==> src/rtl/z80_mem_ctrl_if.sv <==
// Bus bundle between the Z80 core, the memory controller and the synchronous memory port.
// The slave modport is the controller's view; the master modport is the CPU/memory side.
interface z80_mem_ctrl_if #(
  parameter int ADDR_W = 16
);
  logic [ADDR_W-1:0] addr_bus;
  logic [7:0]        data_in;
  logic              MREQ_L;
  logic              RD_L;
  logic              WR_L;
  logic              RFSH_L;
  logic              WAIT_L;
  logic [7:0]        data_out;
  logic              data_oe;
  logic              mem_req;
  logic              mem_we;
  logic [ADDR_W-1:0] mem_addr;
  logic [7:0]        mem_wdata;
  logic [7:0]        mem_rdata;
  logic              mem_ack;
  logic              bus_err;

  modport slave (
    input  addr_bus, data_in, MREQ_L, RD_L, WR_L, RFSH_L, mem_rdata, mem_ack,
    output WAIT_L, data_out, data_oe, mem_req, mem_we, mem_addr, mem_wdata, bus_err
  );

  modport master (
    output addr_bus, data_in, MREQ_L, RD_L, WR_L, RFSH_L, mem_rdata, mem_ack,
    input  WAIT_L, data_out, data_oe, mem_req, mem_we, mem_addr, mem_wdata, bus_err
  );
endinterface

==> src/rtl/z80_mem_ctrl.sv <==
// Z80 bus-slave memory controller: turns each MREQ_L read/write cycle into one req/ack
// transaction, stalling the CPU via WAIT_L with a minimum wait count and a response timeout.
module z80_mem_ctrl #(
  parameter int ADDR_W   = 16,
  parameter int MIN_WAIT = 1,
  parameter int TIMEOUT  = 255
) (
  input logic           clk,
  input logic           rst,
  z80_mem_ctrl_if.slave bus
);

  localparam logic [2:0] S_IDLE    = 3'd0;
  localparam logic [2:0] S_ACCESS  = 3'd1;
  localparam logic [2:0] S_STRETCH = 3'd2;
  localparam logic [2:0] S_RELEASE = 3'd3;
  localparam logic [2:0] S_HOLD    = 3'd4;

  localparam logic [4:0] MIN_WAIT_C = 5'(MIN_WAIT);
  localparam logic [8:0] TIMEOUT_C  = 9'(TIMEOUT);

  logic [2:0]        state_q, state_d;
  logic [3:0]        wait_cnt_q, wait_cnt_d;
  logic [7:0]        to_cnt_q, to_cnt_d;
  logic              is_rd_q, is_rd_d;
  logic              wait_l_q, wait_l_d;
  logic [7:0]        data_out_q, data_out_d;
  logic              data_oe_q, data_oe_d;
  logic              mem_req_q, mem_req_d;
  logic              mem_we_q, mem_we_d;
  logic [ADDR_W-1:0] mem_addr_q, mem_addr_d;
  logic [7:0]        mem_wdata_q, mem_wdata_d;
  logic              bus_err_q, bus_err_d;

  logic start, illegal, oe_cond;
  logic [4:0] wait_next;

  assign start     = ~bus.MREQ_L & bus.RFSH_L & (bus.RD_L ^ bus.WR_L);
  assign illegal   = ~bus.MREQ_L & bus.RFSH_L & ~bus.RD_L & ~bus.WR_L;
  assign oe_cond   = is_rd_q & ~bus.RD_L & ~bus.MREQ_L;
  assign wait_next = {1'b0, wait_cnt_q} + 5'd1;

  always_comb begin
    state_d     = state_q;
    wait_cnt_d  = wait_cnt_q;
    to_cnt_d    = to_cnt_q;
    is_rd_d     = is_rd_q;
    wait_l_d    = wait_l_q;
    data_out_d  = data_out_q;
    data_oe_d   = data_oe_q;
    mem_req_d   = mem_req_q;
    mem_we_d    = mem_we_q;
    mem_addr_d  = mem_addr_q;
    mem_wdata_d = mem_wdata_q;
    bus_err_d   = 1'b0;

    case (state_q)
      S_IDLE: begin
        if (start) begin
          mem_addr_d = bus.addr_bus;
          mem_we_d   = ~bus.WR_L;
          if (!bus.WR_L) mem_wdata_d = bus.data_in;
          is_rd_d    = ~bus.RD_L;
          mem_req_d  = 1'b1;
          wait_l_d   = 1'b0;
          wait_cnt_d = 4'd0;
          to_cnt_d   = 8'd0;
          state_d    = S_ACCESS;
        end else if (illegal) begin
          is_rd_d   = 1'b0;
          bus_err_d = 1'b1;
          state_d   = S_HOLD;
        end
      end

      // WAIT_L low cycles so far is wait_cnt+1, so both exits compare against that.
      S_ACCESS: begin
        wait_cnt_d = (wait_cnt_q == 4'hF) ? wait_cnt_q : wait_cnt_q + 4'd1;
        to_cnt_d   = (to_cnt_q == 8'hFF) ? to_cnt_q : to_cnt_q + 8'd1;
        if (bus.mem_ack) begin
          mem_req_d = 1'b0;
          if (is_rd_q) data_out_d = bus.mem_rdata;
          if (wait_next < MIN_WAIT_C) begin
            state_d = S_STRETCH;
          end else begin
            wait_l_d  = 1'b1;
            data_oe_d = oe_cond;
            state_d   = S_RELEASE;
          end
        end else if (({1'b0, to_cnt_q} + 9'd1) >= TIMEOUT_C) begin
          mem_req_d = 1'b0;
          if (is_rd_q) data_out_d = 8'hFF;
          bus_err_d = 1'b1;
          wait_l_d  = 1'b1;
          data_oe_d = oe_cond;
          state_d   = S_RELEASE;
        end
      end

      S_STRETCH: begin
        if (wait_next >= MIN_WAIT_C) begin
          wait_l_d  = 1'b1;
          data_oe_d = oe_cond;
          state_d   = S_RELEASE;
        end else begin
          wait_cnt_d = (wait_cnt_q == 4'hF) ? wait_cnt_q : wait_cnt_q + 4'd1;
        end
      end

      // A CPU that already dropped MREQ_L goes straight back to IDLE.
      S_RELEASE, S_HOLD: begin
        wait_l_d = 1'b1;
        if (bus.MREQ_L) begin
          data_oe_d = 1'b0;
          state_d   = S_IDLE;
        end else begin
          data_oe_d = oe_cond;
          state_d   = S_HOLD;
        end
      end

      default: begin
        state_d   = S_IDLE;
        wait_l_d  = 1'b1;
        mem_req_d = 1'b0;
        data_oe_d = 1'b0;
      end
    endcase
  end

  always_ff @(posedge clk) begin
    if (rst) begin
      state_q     <= S_IDLE;
      wait_cnt_q  <= 4'd0;
      to_cnt_q    <= 8'd0;
      is_rd_q     <= 1'b0;
      wait_l_q    <= 1'b1;
      data_out_q  <= 8'h00;
      data_oe_q   <= 1'b0;
      mem_req_q   <= 1'b0;
      mem_we_q    <= 1'b0;
      mem_addr_q  <= '0;
      mem_wdata_q <= 8'h00;
      bus_err_q   <= 1'b0;
    end else begin
      state_q     <= state_d;
      wait_cnt_q  <= wait_cnt_d;
      to_cnt_q    <= to_cnt_d;
      is_rd_q     <= is_rd_d;
      wait_l_q    <= wait_l_d;
      data_out_q  <= data_out_d;
      data_oe_q   <= data_oe_d;
      mem_req_q   <= mem_req_d;
      mem_we_q    <= mem_we_d;
      mem_addr_q  <= mem_addr_d;
      mem_wdata_q <= mem_wdata_d;
      bus_err_q   <= bus_err_d;
    end
  end

  assign bus.WAIT_L    = wait_l_q;
  assign bus.data_out  = data_out_q;
  assign bus.data_oe   = data_oe_q;
  assign bus.mem_req   = mem_req_q;
  assign bus.mem_we    = mem_we_q;
  assign bus.mem_addr  = mem_addr_q;
  assign bus.mem_wdata = mem_wdata_q;
  assign bus.bus_err   = bus_err_q;

endmodule

==> src/flat_wrapper.sv <==
// flat-port wrapper written by rule: the top's interface ports become plain ports
module z80_mem_ctrl_flat 
#(
  parameter int ADDR_W   = 16,
  parameter int MIN_WAIT = 1,
  parameter int TIMEOUT  = 255
)
  (clk, rst, bus_addr_bus, bus_data_in, bus_MREQ_L, bus_RD_L, bus_WR_L, bus_RFSH_L, bus_mem_rdata, bus_mem_ack, bus_WAIT_L, bus_data_out, bus_data_oe, bus_mem_req, bus_mem_we, bus_mem_addr, bus_mem_wdata, bus_bus_err);
  z80_mem_ctrl_if #(.ADDR_W(ADDR_W)) bus_i ();
  input logic clk;
  input logic rst;
  input wire logic [$bits(bus_i.addr_bus)-1:0] bus_addr_bus;
  input wire logic [$bits(bus_i.data_in)-1:0] bus_data_in;
  input wire logic [$bits(bus_i.MREQ_L)-1:0] bus_MREQ_L;
  input wire logic [$bits(bus_i.RD_L)-1:0] bus_RD_L;
  input wire logic [$bits(bus_i.WR_L)-1:0] bus_WR_L;
  input wire logic [$bits(bus_i.RFSH_L)-1:0] bus_RFSH_L;
  input wire logic [$bits(bus_i.mem_rdata)-1:0] bus_mem_rdata;
  input wire logic [$bits(bus_i.mem_ack)-1:0] bus_mem_ack;
  output wire logic [$bits(bus_i.WAIT_L)-1:0] bus_WAIT_L;
  output wire logic [$bits(bus_i.data_out)-1:0] bus_data_out;
  output wire logic [$bits(bus_i.data_oe)-1:0] bus_data_oe;
  output wire logic [$bits(bus_i.mem_req)-1:0] bus_mem_req;
  output wire logic [$bits(bus_i.mem_we)-1:0] bus_mem_we;
  output wire logic [$bits(bus_i.mem_addr)-1:0] bus_mem_addr;
  output wire logic [$bits(bus_i.mem_wdata)-1:0] bus_mem_wdata;
  output wire logic [$bits(bus_i.bus_err)-1:0] bus_bus_err;
  assign bus_i.addr_bus = bus_addr_bus;
  assign bus_i.data_in = bus_data_in;
  assign bus_i.MREQ_L = bus_MREQ_L;
  assign bus_i.RD_L = bus_RD_L;
  assign bus_i.WR_L = bus_WR_L;
  assign bus_i.RFSH_L = bus_RFSH_L;
  assign bus_i.mem_rdata = bus_mem_rdata;
  assign bus_i.mem_ack = bus_mem_ack;
  assign bus_WAIT_L = bus_i.WAIT_L;
  assign bus_data_out = bus_i.data_out;
  assign bus_data_oe = bus_i.data_oe;
  assign bus_mem_req = bus_i.mem_req;
  assign bus_mem_we = bus_i.mem_we;
  assign bus_mem_addr = bus_i.mem_addr;
  assign bus_mem_wdata = bus_i.mem_wdata;
  assign bus_bus_err = bus_i.bus_err;
  z80_mem_ctrl #(.ADDR_W(ADDR_W), .MIN_WAIT(MIN_WAIT), .TIMEOUT(TIMEOUT)) u_core (.clk(clk), .rst(rst), .bus(bus_i));
endmodule
==> config.mk <==
export PLATFORM = ihp-sg13g2
export DESIGN_NAME = z80_mem_ctrl_flat
export DESIGN_NICKNAME = d
export VERILOG_FILES = /design/src/rtl/z80_mem_ctrl_if.sv /design/src/rtl/z80_mem_ctrl.sv /design/src/flat_wrapper.sv
export SDC_FILE = /design/constraint.sdc
export NUM_CORES = 1
export LEC_CHECK = 0
export ABC_AREA = 1
export BUFFER_PORTS_ARGS = -buffer_cell sg13g2_buf_2
export CELL_PAD_IN_SITES_DETAIL_PLACEMENT = 0
export CELL_PAD_IN_SITES_GLOBAL_PLACEMENT = 1
export CORE_ASPECT_RATIO = 0.5
export CORE_MARGIN = 18
export CORE_UTILIZATION = 43
export CTS_CLUSTER_DIAMETER = 200
export CTS_CLUSTER_SIZE = 6
export DETAILED_ROUTE_END_ITERATION = 10
export HOLD_SLACK_MARGIN = 0.03
export PLACE_DENSITY = 0.93
export SKIP_CTS_REPAIR_TIMING = 1
export SYNTH_ARGS = -nofsm -noshare
export SYNTH_HDL_FRONTEND = slang
export SYNTH_SLANG_ARGS = --single-unit
==> constraint.sdc <==
create_clock -name clk -period 2.1 [get_ports clk]
set_clock_uncertainty 0.1 [all_clocks]
set_input_delay 0.21 -clock clk [delete_from_list [all_inputs] [get_ports clk]]
set_output_delay 0.21 -clock clk [all_outputs]
set_load 0.005 [all_outputs]
### After elaboration in Yosys (flattened, before gate mapping)

Index checks and enable logic that the tools add are counted.

* add/subtract/negate cells: 4
* magnitude comparators: 3
* equality and inequality tests: 13
* multiplexer cells: 42
* bitwise operators: 12
* reductions and logical operators: 17

Operators by type and width (count)
* $mux W8: 6
* $mux W1: 20
* $mux W3: 6
* $reduce_and A3 Y1: 6
* $pmux W8 S2: 1
* $mux W4: 3
* $pmux W3 S4: 1
* $pmux W4 S3: 1
* $add A8 B1 Y9 const B: 1
* $ge A9 B8 Y1 const B: 1
* $add A8 B1 Y8 const B: 1
* $eq A8 B8 Y1 const B: 1
* $reduce_and A4 Y1: 2
* $and A1 B1 Y1: 6
* $eq A3 B2 Y1 const B: 2
* $pmux W1 S3: 2
* $reduce_bool A2 Y1: 3
* $add A4 B1 Y5 const B: 1
* $ge A5 B1 Y1 const B: 1
* $lt A5 B1 Y1 const B: 1
* $not A1 Y1: 5
* $add A4 B1 Y4 const B: 1
* $eq A4 B4 Y1 const B: 1
* $ne A2 B1 Y1 const B: 2
* other kinds (14): 16

* flip-flop bits (word level): 53
* input bits: 39
* word-level logic and storage cells: 103

### Depth between registers and ports, before layout

Gate-level depths: netlist (run 1).

* word-level depth: 7
* mapped depth: 13
* gate-level depth less buffers: 12

### Worst setup path before layout (run 1)

No wires, ideal clock.

* path kind: register -> register
* start: register u_core.to_cnt_q[0]
* end: register u_core.data_out_q[5] (netlist: u_core.bus.data_out[5])
* setup time: 0.119 ns
* data arrival time: 1.059 ns
* data required time: 1.881 ns
* setup slack: 0.823 ns
* cell stages (with the launch flop): 12
* clock period less this slack: 1.277 ns
* cells stage by stage: dfrbpq_1 > nand2_2 > nor2_2 > nand4_1 > nor2_1 > inv_1 > nand2_2 > nor2_2 > nor2_2 > buf_8 > nand2_1 > nor2b_1

* longest elaborated chain between the ends: 4

Ends and longest elaborated chain
* start: declaration: line z80_mem_ctrl.sv:24 `logic [7:0] to_cnt_q, to_cnt_d;`
* start signal: assignment: line z80_mem_ctrl.sv:148 `to_cnt_q <= to_cnt_d;`
* $add A8 B1 Y9: line z80_mem_ctrl.sv:90 `end else if (({1'b0, to_cnt_q} + 9'd1) >= TIMEOUT_C) begin`
* $ge A9 B8 Y1: line z80_mem_ctrl.sv:90
* $reduce_bool A2 Y1 (no line)
* $reduce_and A3 Y1 (no line)
* end signal: assignment: line z80_mem_ctrl.sv:151 `data_out_q <= data_out_d;`
* end: declaration: line z80_mem_ctrl.sv:27 `logic [7:0] data_out_q, data_out_d;`

Every way passes these cells.
A chain may end at the register's enable or synchronous reset.

### Worst setup path after layout (run 1)

* start: register u_core.to_cnt_q[0]
* end: register u_core.data_out_q[0] (netlist: u_core.bus.data_out[0])

The elaborated chain is that of the path after synthesis.

==> results of run 1 <==
==> final cells by class <==
cell class	count	share of cell area (%)
Inverter	45	4.481
Tie cell	49	6.458
Clock buffer	9	3.855
Clock inverter	7	0.6919
Sequential cell	49	43.59
Timing Repair Buffer	89	14.20
Multi-Input combinational cell	169	26.72
==> report_power, final <==
group | switching [mW] | total [mW] | internal (mW)
combinational | 0.115 | 0.192 | 0.0765
sequential | 0.0180 | 1.34 | 1.33
clock | 0.236 | 0.561 | 0.325
==> cells in the final DEF (no fill, tap or decap), types with 12 or more instances in the layout <==
cell type   n
buf_2      75
inv_1      51
dfrbpq_1   49
tiehi      49
a21oi_1    45
o21ai_1    34
nand2_1    31
nor2_1     18
buf_1      14
nor2b_1    12
==> Yosys cell counts (all sizes together) <==
| cell | instances |
|---|---|
| inv | 45 |
| a21o | 1 |
| nand4 | 2 |
| o21ai | 34 |
| nor3 | 9 |
| buf | 9 |
| a22oi | 1 |
| nand2 | 35 |
| a21oi | 45 |
| nand3 | 6 |
| tiehi | 1 |
| nor2 | 24 |
| nor2b | 12 |
| dfrbpq | 49 |
==> path summary, 6_finish.rpt <==
kind                            cells past startpoint  slack (ps)                from                endpoint
worst min-delay path                                3         100     bus_addr_bus[7]  u_core.bus.mem_addr[7]
worst min register to register                      2         200  u_core.bus.data_oe      u_core.bus.data_oe
worst max-delay path                               11         530  u_core.to_cnt_q[0]  u_core.bus.data_out[0]
worst max register to register                     11         530  u_core.to_cnt_q[0]  u_core.bus.data_out[0]
==> kinds of logic after synthesis <==
logic type             count (synthesis)  synth area share [%]
flip-flops                            49                 56.73
AND/OR/NAND/NOR                       88                 17.28
AO/OA/AOI/OAI                         81                 17.49
other                                  1                0.1715
buffers and inverters                 54                 8.319
==> sequential cells by signal, summed over array words and instances, names as in the netlist, 3 cells and up <==
signal,cells
u_core.bus.mem_addr,16
u_core.bus.data_out,8
u_core.to_cnt_q,8
u_core.bus.mem_wdata,8
u_core.state_q,3
==> routing by layer <==
layer / share of wire, % / up-vias / wire length [um]
Metal1: - / 1161 / -
Metal2: 61 / 873 / 4975
Metal3: 36 / 27 / 2952
Metal4: 2.3 / 0 / 183
Metal5: 0 / - / 0
==> critical path, delay by kind of cell (launching register included) <==
kind / cells / cell delay [ps]
compound gates: 1 / 90
buf+inv: 1 / 190
simple gates: 9 / 860
flops: 1 / 210
==> stage by stage <==
step / power [mW] / cell area (um2) / utilization, % / instances
finish: 2.098 / 5507 / 57.94 / 417
global route: 2.186 / 5507 / 57.94 / 417
CTS: 2.116 / 5507 / 57.94 / 417
detailed placement: 1.548 / 5256 / 55.31 / 401
global placement: 1.542 / 5256 / 55.31 / 401
floorplan: 1.462 / 4580 / - / 321
==> results.md, run 1 <==
Floorplanning:
- The vertical die dimension is 106.1 um.
- The initial utilization of the core area, before any placement, comes to 44.52%.
- The floorplan has 18 rows.
- The overall die area is 18710 um2.
- The die boundary width is 176.3 um.
- The area inside the core boundary is 9504 um2.
- During tapcell insertion the tool placed 0 well taps.
- 76 I/O pins were placed.

Global route:
- Entering global routing, the biggest net connects 9 pins.
- Global routing finished with a remaining overflow of 0.
- The Metal2 capacity usage during global routing is 17.68%.
- The most congested layer reported by global routing is Metal2.
- The initial antenna violation count is 0.
- The global-route wire length before repair is 13090 um.
- The Metal4 track demand over resource in global routing is 0%.
- The via count of the first global-routing pass was 2076.
- The Metal3 global-route usage is 8.377%.
- Global routing used 6.174% of the available tracks across all layers.

Layout:
- The final layout net count is 451.
- Cells with a size suffix above 1 make up 22.78% of the layout.
- The area used by multi-input combinational logic is 1471 um2.
- The register area is 2400 um2.
- The repair_antennas step left the layout with diodes totalling 0.
- From synthesis to final layout, the design area changed by 30.15%.
- The layout has 552 filler cells.

Critical path:
- By startpoint and endpoint, the worst setup path is classified as register to register.
- The critical path goes through nand2_2 -> nor2_2 -> nand4_1 -> nand2_1 -> nand2_1 -> nand2_2 -> nor2_2 -> nor2_2 -> buf_1 -> o21ai_1 -> nor2b_1.
- Data arrives at the worst endpoint at 1520 ps.
- The most numerous cell type found on the critical path is nor2_2.
- Data on the critical path is required at its endpoint by 2050 ps.
- The kind of end point of the critical path is a register.
- The slowest stage of the critical path belongs to the cell dfrbpq_1.
- The delay of the slowest cell on the worst path is 210 ps.
- Along the worst path, the maximum fanout reaches 8.
- The sort of element at the start of the critical path is a register.

Detailed routing:
- Summing over every cut layer, the via total after detailed routing is 2061.
- For this block, the initial DRC count from the detailed router was 106.
- The detail-routed net length per standard cell is 19.45 um.
- The pre-antenna-repair detailed-routing pass consisted of 4 iterations.
- Wires add up to 8112 um.
- In this run the remaining antenna-violating nets after routing total 0.
- The via density per instance is 4.942.
- The final routed DRC violation total is 0.

Placement:
- The wire-length estimate of the detail-placed layout is 6649 um.
- The pre-CTS worst setup slack is 481.8 ps.
- The routability congestion estimate is 0.5293.
- In this run the tool buffered the top-level ports with 75 buffer cells.

Synthesis:
- The netlist uses 19 different library cells.
- For this run, the number of Yosys warnings is 1.
- The top-area cell type share of the netlist area is 56.73%.
- The average instance area after synthesis is 15.50 um2.
- The sequential fraction of the synthesis area is 56.73%.
- The synthesis-stage register bit count is 49.
- Summed over all instances, the cell type with the most area after synthesis is dfrbpq_1.
- In the synthesized netlist, the number of instances is 273.
- Ranked by total cell area, the synthesized netlist is headed by dfrbpq_1 (57%), a21oi_1 (9.6%), o21ai_1 (7.3%), inv_1 (5.7%), nand2_1 (5.3%).
- The synthesized area is 4231 um2.

Status:
- The run finished with clean final reports.

Power:
- The power density relative to cell area is 380.9 nW/um2.
- Across the VDD grid, the largest voltage drop is 5155 uV.
- The analysis attributes to cell leakage a power of 272.0 nW.

Clock network:
- Clock latency on the worst-skew pair, taken at its later pin, is 170 ps.
- The tree built by TritonCTS fans out to 49 sinks.
- TritonCTS built the clock tree.
- The number of buffers created by CTS is 9.
- The maximum clock path buffer count is 2.
- After clock tree synthesis, the clock-pin slew on the worst setup and hold paths is 30 ps.
- The clock root buffer is buf_8.
- The H-tree was split into 3 levels.

Timing:
- At the pin with the least slew margin, the transition time is 240.0 ps.
- The number of max-fanout violations in the final report was 0.
- The worst pin sits at a relative slew slack of 90.43%.
- The final-report hold violation count is 0.
- The final max-slew violation count is 0.
- The worst setup margin is 529.3 ps.
- The final critical path time including I/O delays and setup is 1571 ps.
- Based on the critical path, the design can be clocked at up to 636.6 MHz.
- Setup violations remaining at the end of the flow were counted as 0.
- The hold slack is 100.2 ps.
- Setup repair after global routing left no endpoint under its margin.
- The final total negative setup slack is 0 ps.
- The final critical-path share of the clock period is 74.80%.

Job:
- Across the run, the number of max-cap violations was 0.

Hold path:
- The path type of the worst min-delay path is input port to register.
(Power assumes the default switching activity.)
==> inputs of run 2 (changes only) <==
--- a/config.mk
+++ b/config.mk
@@ -11,12 +11,12 @@
 export CELL_PAD_IN_SITES_GLOBAL_PLACEMENT = 1
 export CORE_ASPECT_RATIO = 0.5
 export CORE_MARGIN = 18
-export CORE_UTILIZATION = 43
+export CORE_UTILIZATION = 36
 export CTS_CLUSTER_DIAMETER = 200
 export CTS_CLUSTER_SIZE = 6
 export DETAILED_ROUTE_END_ITERATION = 10
 export HOLD_SLACK_MARGIN = 0.03
-export PLACE_DENSITY = 0.93
+export PLACE_DENSITY = 0.83
 export SKIP_CTS_REPAIR_TIMING = 1
 export SYNTH_ARGS = -nofsm -noshare
 export SYNTH_HDL_FRONTEND = slang
==> constraint.sdc (replaced) <==
create_clock -name clk -period 1.3 [get_ports clk]
set_clock_uncertainty 0.1 [all_clocks]
set_input_delay 0.13 -clock clk [delete_from_list [all_inputs] [get_ports clk]]
set_output_delay 0.13 -clock clk [all_outputs]
set_load 0.005 [all_outputs]
==> run 2 against run 1 <==
Effect of this change:
- the run now ends with negative setup slack unresolved
- via count increased by 6.4%
- maximum frequency up 17%
- sequential cell count did not move
- core utilization shrank 3.8 points
- power rose by 66%
- first-iteration DRC count rose by 43%
- die area grew 14%
- critical path depth up 1
- non-clock buffer count is 51 higher
- largest power group unchanged
- global-route usage fell by 1.0 points
==> results.md, run 2 (synthesized netlist as in run 1, its figures left out) <==
Placement:
- The count of input and output buffers came to 75 (unchanged).
- The cell total after placement came to 423 (+5.5%).
- The routability congestion estimate was 0.4954 (-6.4%).
- The placed wire-length estimate was 6552 um (-1.5%).
- The pre-CTS worst setup slack was -26.77 ps (-508.6 ps).
- The cell area after placement came to 5487 um2 (+4.4%).

Detailed routing:
- The via density per instance is 4.686 (-5.2%).
- The final routed DRC violation total was 0 (unchanged).
- The overall via count from detail_route came to 2193 (+6.4%).
- The overall routed net length is 8652 um (+6.7%).
- The post-route antenna net violation count is 0 (unchanged).
- The detail-routed net length per standard cell is 18.49 um (-5.0%).
- The number of DRC violations after detailed-routing iteration 0 is 152 (+43%).
- The number of iterations in the first detailed-routing pass is 4 (unchanged).

Job:
- The total of max-cap violations is 0 (unchanged).

Critical path:
- STA classifies the critical path endpoint as a register.
- The signal arrival time at the worst endpoint was 1300 ps (-220 ps).
- The sort of element at the start of the critical path is a register.
- The data required time of the worst path came to 1250 ps (-800 ps).
- The largest fanout on the critical path came to 7 (-1).
- The kind of critical path is register to register.

Timing:
- The max-slew headroom at the worst pin is 93.49% (+3.1 points).
- The number of max-fanout violations in the final report is 0 (unchanged).
- The final max-slew violation count is 0 (unchanged).
- The final total negative setup slack is -330.2 ps (-330.2 ps).
- The worst setup margin is -43.52 ps (-572.8 ps).
- The hold slack is 24.82 ps (-75.34 ps).
- The final critical path time including I/O delays and setup is 1344 ps (-227.2 ps).
- The final critical-path share of the clock period is 103.3% (+29 points).
- The final-report hold violation count is 0 (unchanged).
- Setup repair after global routing could not meet its margin everywhere.
- The transition time at the pin with the least slew margin is 163.1 ps (-76.90 ps).
- The number of setup violations in the final report is 10 (+10).
- The highest attainable clock frequency is 744.3 MHz (+17%).

Floorplanning:
- The die boundary width is 189.3 um (+7.4%).
- The number of tap instances came to 0 (unchanged).
- The row count is 20 (+2).
- The top-level port count is 76 (unchanged).
- The area inside the core boundary was 11540 um2 (+21%).
- The overall die area is 21330 um2 (+14%).
- The initial core utilization is 36.67% (-7.9 points).
- The vertical die dimension is 112.7 um (+6.1%).

Clock network:
- TritonCTS built the clock tree.
- The clock root buffer is buf_8.
- The clock transition at the register clock pins on the worst setup and hold paths after CTS is 30 ps (about the same).
- The number of buffers created by CTS is 9 (unchanged).
- The number of H-tree levels is 3 (unchanged).
- The total clock sinks is 49 (unchanged).
- The clock latency at the later pin of the worst-skew pair is 170 ps (about the same).
- The maximum clock path buffer count is 2 (unchanged).

Global route:
- The global-route wire length before repair is 12520 um (-4.3%).
- The maximum number of pins on one net before global-route repair is 9 (unchanged).
- The residual overflow from global routing came to 0 (unchanged).
- The initial antenna violation count is 0 (unchanged).
- The global routing usage summed across all routing layers is 5.131% (-1.0 points).
- The via count of the first global-routing pass is 2096 (+0.96%).

Layout:
- The share of final-layout standard cells stronger than drive strength 1 came to 27.14% (+4.4 points).
- The final standard cell area without fillers came to 6243 um2 (+13%).
- The area growth from synthesis to layout is 47.56%.
- The library cell used most frequently in the layout, excluding fill and tap cells, is buf_2.
- The final layout net count is 502 (+11%).
- The count of antenna diodes in the layout is 0 (unchanged).
- In the layout the commonest cells are buf_2 (83), inv_1 (49), tiehi (49).
- The number of flip-flops in the largest register is 16 (unchanged).
- The final instance count without filler cells was 468 (+12%).

Status:
- The flow ran to the end, but the final reports show violations.
- The final reports fail on negative setup slack.

Power:
- The leakage dissipation is 361.1 nW (+33%).
- The power density relative to cell area is 558.5 nW/um2 (+47%).
- The maximum VDD drop is 5358 uV (+3.9%).

Hold path:
- In this run the worst hold path is classified as input port to register.
-- run 2: cell types whose count changed in the layout (fill, tap and decap cells not counted), moves of 4 or more --
cell / change
dfrbpq_1: -4
buf_8: +6
nand2_2: +5
dfrbpq_2: +4
dlygate4sd3_1: +20
buf_2: +8
buf_1: +15
nand2_1: -5
-- run 2: power by group --
part           total [mW]  internal, mW  switching (mW)
clock network       0.903         0.525           0.377
logic               0.411         0.199           0.212
registers            2.17          2.15          0.0280
-- run 2: cell type report --
cell class	instances	area [um2]
Tie cell	49	355.6
Multi-Input combinational cell	169	1515
Clock inverter	7	38.10
Sequential cell	49	2408
Inverter	45	254.0
Timing Repair Buffer	140	1461
Clock buffer	9	212.3
Fill cell	687	5296
-- run 2: stage by stage --
stage	power, mW	util (%)
3_5_place_dp	2.528	47.55
2_1_floorplan	2.361	-
6_report	3.487	54.10
4_1_cts	3.439	49.72
5_1_grt	3.633	54.10
3_3_place_gp	2.527	47.55
-- run 2: per-layer routing --
layer   up-vias  global-route usage (%)  routed length [um]
Metal5        -                       0                   0
Metal4        0                       0                 162
Metal3       27                   7.164                3167
Metal2      911                   14.42                5321
Metal1     1255                       -                   -
-- run 2: final timing paths --
| check | from | slack (ps) | cells past startpoint | to |
|---|---|---|---|---|
| setup / recovery | u_core.to_cnt_q[1] | -40 | 12 | u_core.bus.data_out[2] |
| hold / removal | bus_addr_bus[0] | 20 | 3 | u_core.bus.mem_addr[0] |
| setup reg to reg | u_core.to_cnt_q[1] | -40 | 12 | u_core.bus.data_out[2] |
| hold reg to reg | u_core.bus.mem_addr[10] | 190 | 2 | u_core.bus.mem_addr[10] |
-- run 2: worst max-delay path, cell delays in order (launching register included) --
cell and delay [ps]:
dfrbpq_1 190, nand2_2 60, nor2_2 110, nand4_1 120, buf_2 120, nand2_2 50
nand2_2 60, nand2_2 40, nor2_2 30, nor2_2 110, buf_8 110, o21ai_1 60
nor2b_1 50
==> inputs of run 3 (changes only) <==
--- a/config.mk
+++ b/config.mk
@@ -16,7 +16,9 @@
 export CTS_CLUSTER_SIZE = 6
 export DETAILED_ROUTE_END_ITERATION = 10
 export HOLD_SLACK_MARGIN = 0.03
-export PLACE_DENSITY = 0.83
+export PLACE_DENSITY_LB_ADDON = 0.12
+export RECOVER_POWER = 50
+export REMOVE_ABC_BUFFERS = 1
 export SKIP_CTS_REPAIR_TIMING = 1
 export SYNTH_ARGS = -nofsm -noshare
 export SYNTH_HDL_FRONTEND = slang
==> run 3 against run 2 <==
Effect of this change:
- the flow still finishes with violations (negative setup slack)
- count of clock-buffer cells in the layout unchanged
- via count decreased by 1.9%
- hold slack worse by 6.1 ps
- non-clock buffer count is 4 higher
- sequential share of layout area hardly changed
- first-iteration DRC count down 18%
- final area is 0.12% lower
- core utilization decreased by 0.063 points
- die area unchanged
- maximum frequency up 3.3%
- power is 0.92% higher
- worst setup slack better by 43 ps
- highest routed layer unchanged
==> results.md, run 3 (synthesized netlist as in run 1, its figures left out) <==
Placement:
- The count of input and output buffers came to 75 (unchanged).
- The routability congestion estimate is 0.5443 (+9.9%).
- The cell total after placement is 425 (+0.47%).
- The placed wire-length estimate was 6800 um (+3.8%).

Clock network:
- The clock latency at the later pin of the worst-skew pair came to 180 ps (about the same).
- The total clock sinks is 49 (unchanged).
- The number of buffers created by CTS is 9 (unchanged).
- The clock root buffer is buf_8.
- The clock tree from TritonCTS is done.
- The clock transition at the register clock pins on the worst setup and hold paths after CTS is 30 ps (about the same).
- The number of H-tree levels is 3 (unchanged).
- The maximum clock path buffer count was 2 (unchanged).

Power:
- The clock share of power is 26.0% (about the same).
- The internal power consumption was 2.877 mW (+0.26%).
- The switching power share of the total is 18.23% (+0.54 points).
- The net switching component of the power is 0.6415 mW (+4.0%).
- The combinational share of power is 12.2% (+0.4 points).
- The maximum VDD drop is 7207 uV (+35%).
- The power density relative to cell area is 564.3 nW/um2 (+1.0%).
- The leakage dissipation is 365.7 nW (+1.3%).
- The share of power burned in registers came to 61.7% (-0.6 points).

Floorplanning:
- The initial core utilization is 36.67% (unchanged).
- The die boundary width is 189.3 um (unchanged).
- The top-level port count was 76 (unchanged).
- The area inside the core boundary was 11540 um2 (unchanged).
- The overall die area came to 21330 um2 (unchanged).
- The vertical die dimension is 112.7 um (unchanged).
- The number of tap instances is 0 (unchanged).
- The row count is 20 (unchanged).

Critical path:
- The data required time of the worst path is 1250 ps (about the same).
- The logic depth of the worst register-to-register path is 11 (-1).
- The signal arrival time at the worst endpoint is 1250 ps (-50 ps).
- The largest fanout on the critical path was 8 (+1).
- STA classifies the critical path endpoint as a register.
- The worst setup path is of the register to register kind.
- The worst setup path is launched from a register.

Timing:
- The number of max-fanout violations in the final report is 0 (unchanged).
- The final critical-path share of the clock period is 100.0% (-3.3 points).
- The final max-slew violation count is 0 (unchanged).
- The highest attainable clock frequency was 768.9 MHz (+3.3%).
- The transition time at the pin with the least slew margin is 213.4 ps (+50.33 ps).
- Setup repair after global routing could not meet its margin everywhere.
- The final-report hold violation count came to 0 (unchanged).
- The worst setup margin is -0.5099 ps (+43.01 ps).
- The number of setup violations in the final report was 1 (-9).
- The final critical path time including I/O delays and setup is 1301 ps (-43.01 ps).
- The final total negative setup slack is -0.5099 ps (+329.7 ps).
- The max-slew headroom at the worst pin came to 91.49% (-2.0 points).

Detailed routing:
- The number of iterations in the first detailed-routing pass is 4 (unchanged).
- The number of DRC violations after detailed-routing iteration 0 is 124 (-18%).
- The via density per instance came to 4.557 (-2.7%).
- The overall routed net length is 8916 um (+3.1%).
- The detail-routed net length per standard cell was 18.89 um (+2.2%).
- The overall via count from detail_route is 2151 (-1.9%).
- The final routed DRC violation total is 0 (unchanged).
- The post-route antenna net violation count was 0 (unchanged).

Global route:
- The global routing usage summed across all routing layers is 5.709% (+0.58 points).
- The maximum number of pins on one net before global-route repair was 9 (unchanged).
- The initial antenna violation count is 0 (unchanged).
- The global-route wire length before repair was 13550 um (+8.2%).
- The residual overflow from global routing came to 0 (unchanged).
- The via count of the first global-routing pass came to 2178 (+3.9%).

Layout:
- The share of the core filled with cells in the final layout is 54.04% (-0.063 points).
- The most common cell after layout, fill and taps aside is buf_1.
- The final instance count without filler cells was 472 (+0.85%).
- The filler cell count came to 672 (-2.2%).
- The share of final-layout standard cells stronger than drive strength 1 is 19.92% (-7.2 points).
- The number of flip-flops in the largest register is 16 (unchanged).
- Leaving out fill and tap cells, the most frequent cells in the layout are buf_1 (68), inv_1 (49), tiehi (49).
- The area added between synthesis and finish is 47.38%.
- The count of antenna diodes in the layout is 0 (unchanged).
- The final layout net count is 506 (+0.80%).

Status:
- The final reports fail on negative setup slack.
- The flow ran to the end, but the final reports show violations.

Hold path:
- The cell depth of the worst min-delay path came to 3 (unchanged).
- The path type of the worst min-delay path is input port to register.

Job:
- The total of max-cap violations is 0 (unchanged).
-- run 3: changes by cell type in the layout (fill, tap and decap cells not counted), sizes merged --
cell / previous run / this run
dlygate4sd3: 20 / 21
buf: 129 / 132
-- run 3: final cells by class --
type / instances / area [um2] / area share (%)
sequential: 49 / 2408 / 38.61
clock inverter: 7 / 38.10 / 0.6110
timing repair buffer: 144 / 1433 / 22.99
clock buffer: 9 / 212.3 / 3.404
multi-input combinational: 169 / 1535 / 24.61
tie: 49 / 355.6 / 5.703
inverter: 45 / 254.0 / 4.073
-- run 3: final timing paths --
path                           start                      end  slack (ps)
max               u_core.to_cnt_q[3]   u_core.bus.data_out[3]        -0.5
min reg2reg  u_core.bus.mem_addr[10]  u_core.bus.mem_addr[10]         190
max reg2reg       u_core.to_cnt_q[3]   u_core.bus.data_out[3]        -0.5
min                 bus_addr_bus[12]  u_core.bus.mem_addr[12]          20
-- run 3: metrics by stage --
stage / power, mW / worst slack (ps) / hold slack, ps / instance area [um2]
after detailed placement: 2.528 / -20.86 / 191.0 / 5483
final: 3.519 / -0.5099 / 18.76 / 6236
after global routing: 3.674 / -141.1 / 33.66 / 6236
after floorplan: 2.351 / -300.9 / 82.72 / 4474
after CTS: 3.461 / -32.29 / -2.203 / 5734
after global placement: 2.520 / -25.94 / 173.4 / 5483
-- run 3: routing by layer --
metal / GRT usage, % / wire length [um]
Metal2: 14.88 / 5326
Metal3: 8.818 / 3559
Metal4: 0 / 30
Metal5: 0 / 0
-- run 3: power by group through the flow --
stage                     registers (mW)  clock network [mW]  logic [mW]
after global routing                2.18                1.01       0.485
after detailed placement            2.19                   0       0.335
after global placement              2.19                   0       0.329
final                               2.17               0.916       0.431
after floorplan                     2.19                   0       0.163
after CTS                           2.17               0.953       0.336
-- run 3: critical path, stage by stage, from the launching register on --
cell      delay [ps]
dfrbpq_2         190
nand2_2           60
nor2_2            90
nand4_1          160
nor2_1           110
inv_1             60
nand2_2           40
nor2_2            30
nor2_2           100
buf_8            110
o21ai_1           60
nor2b_1           60
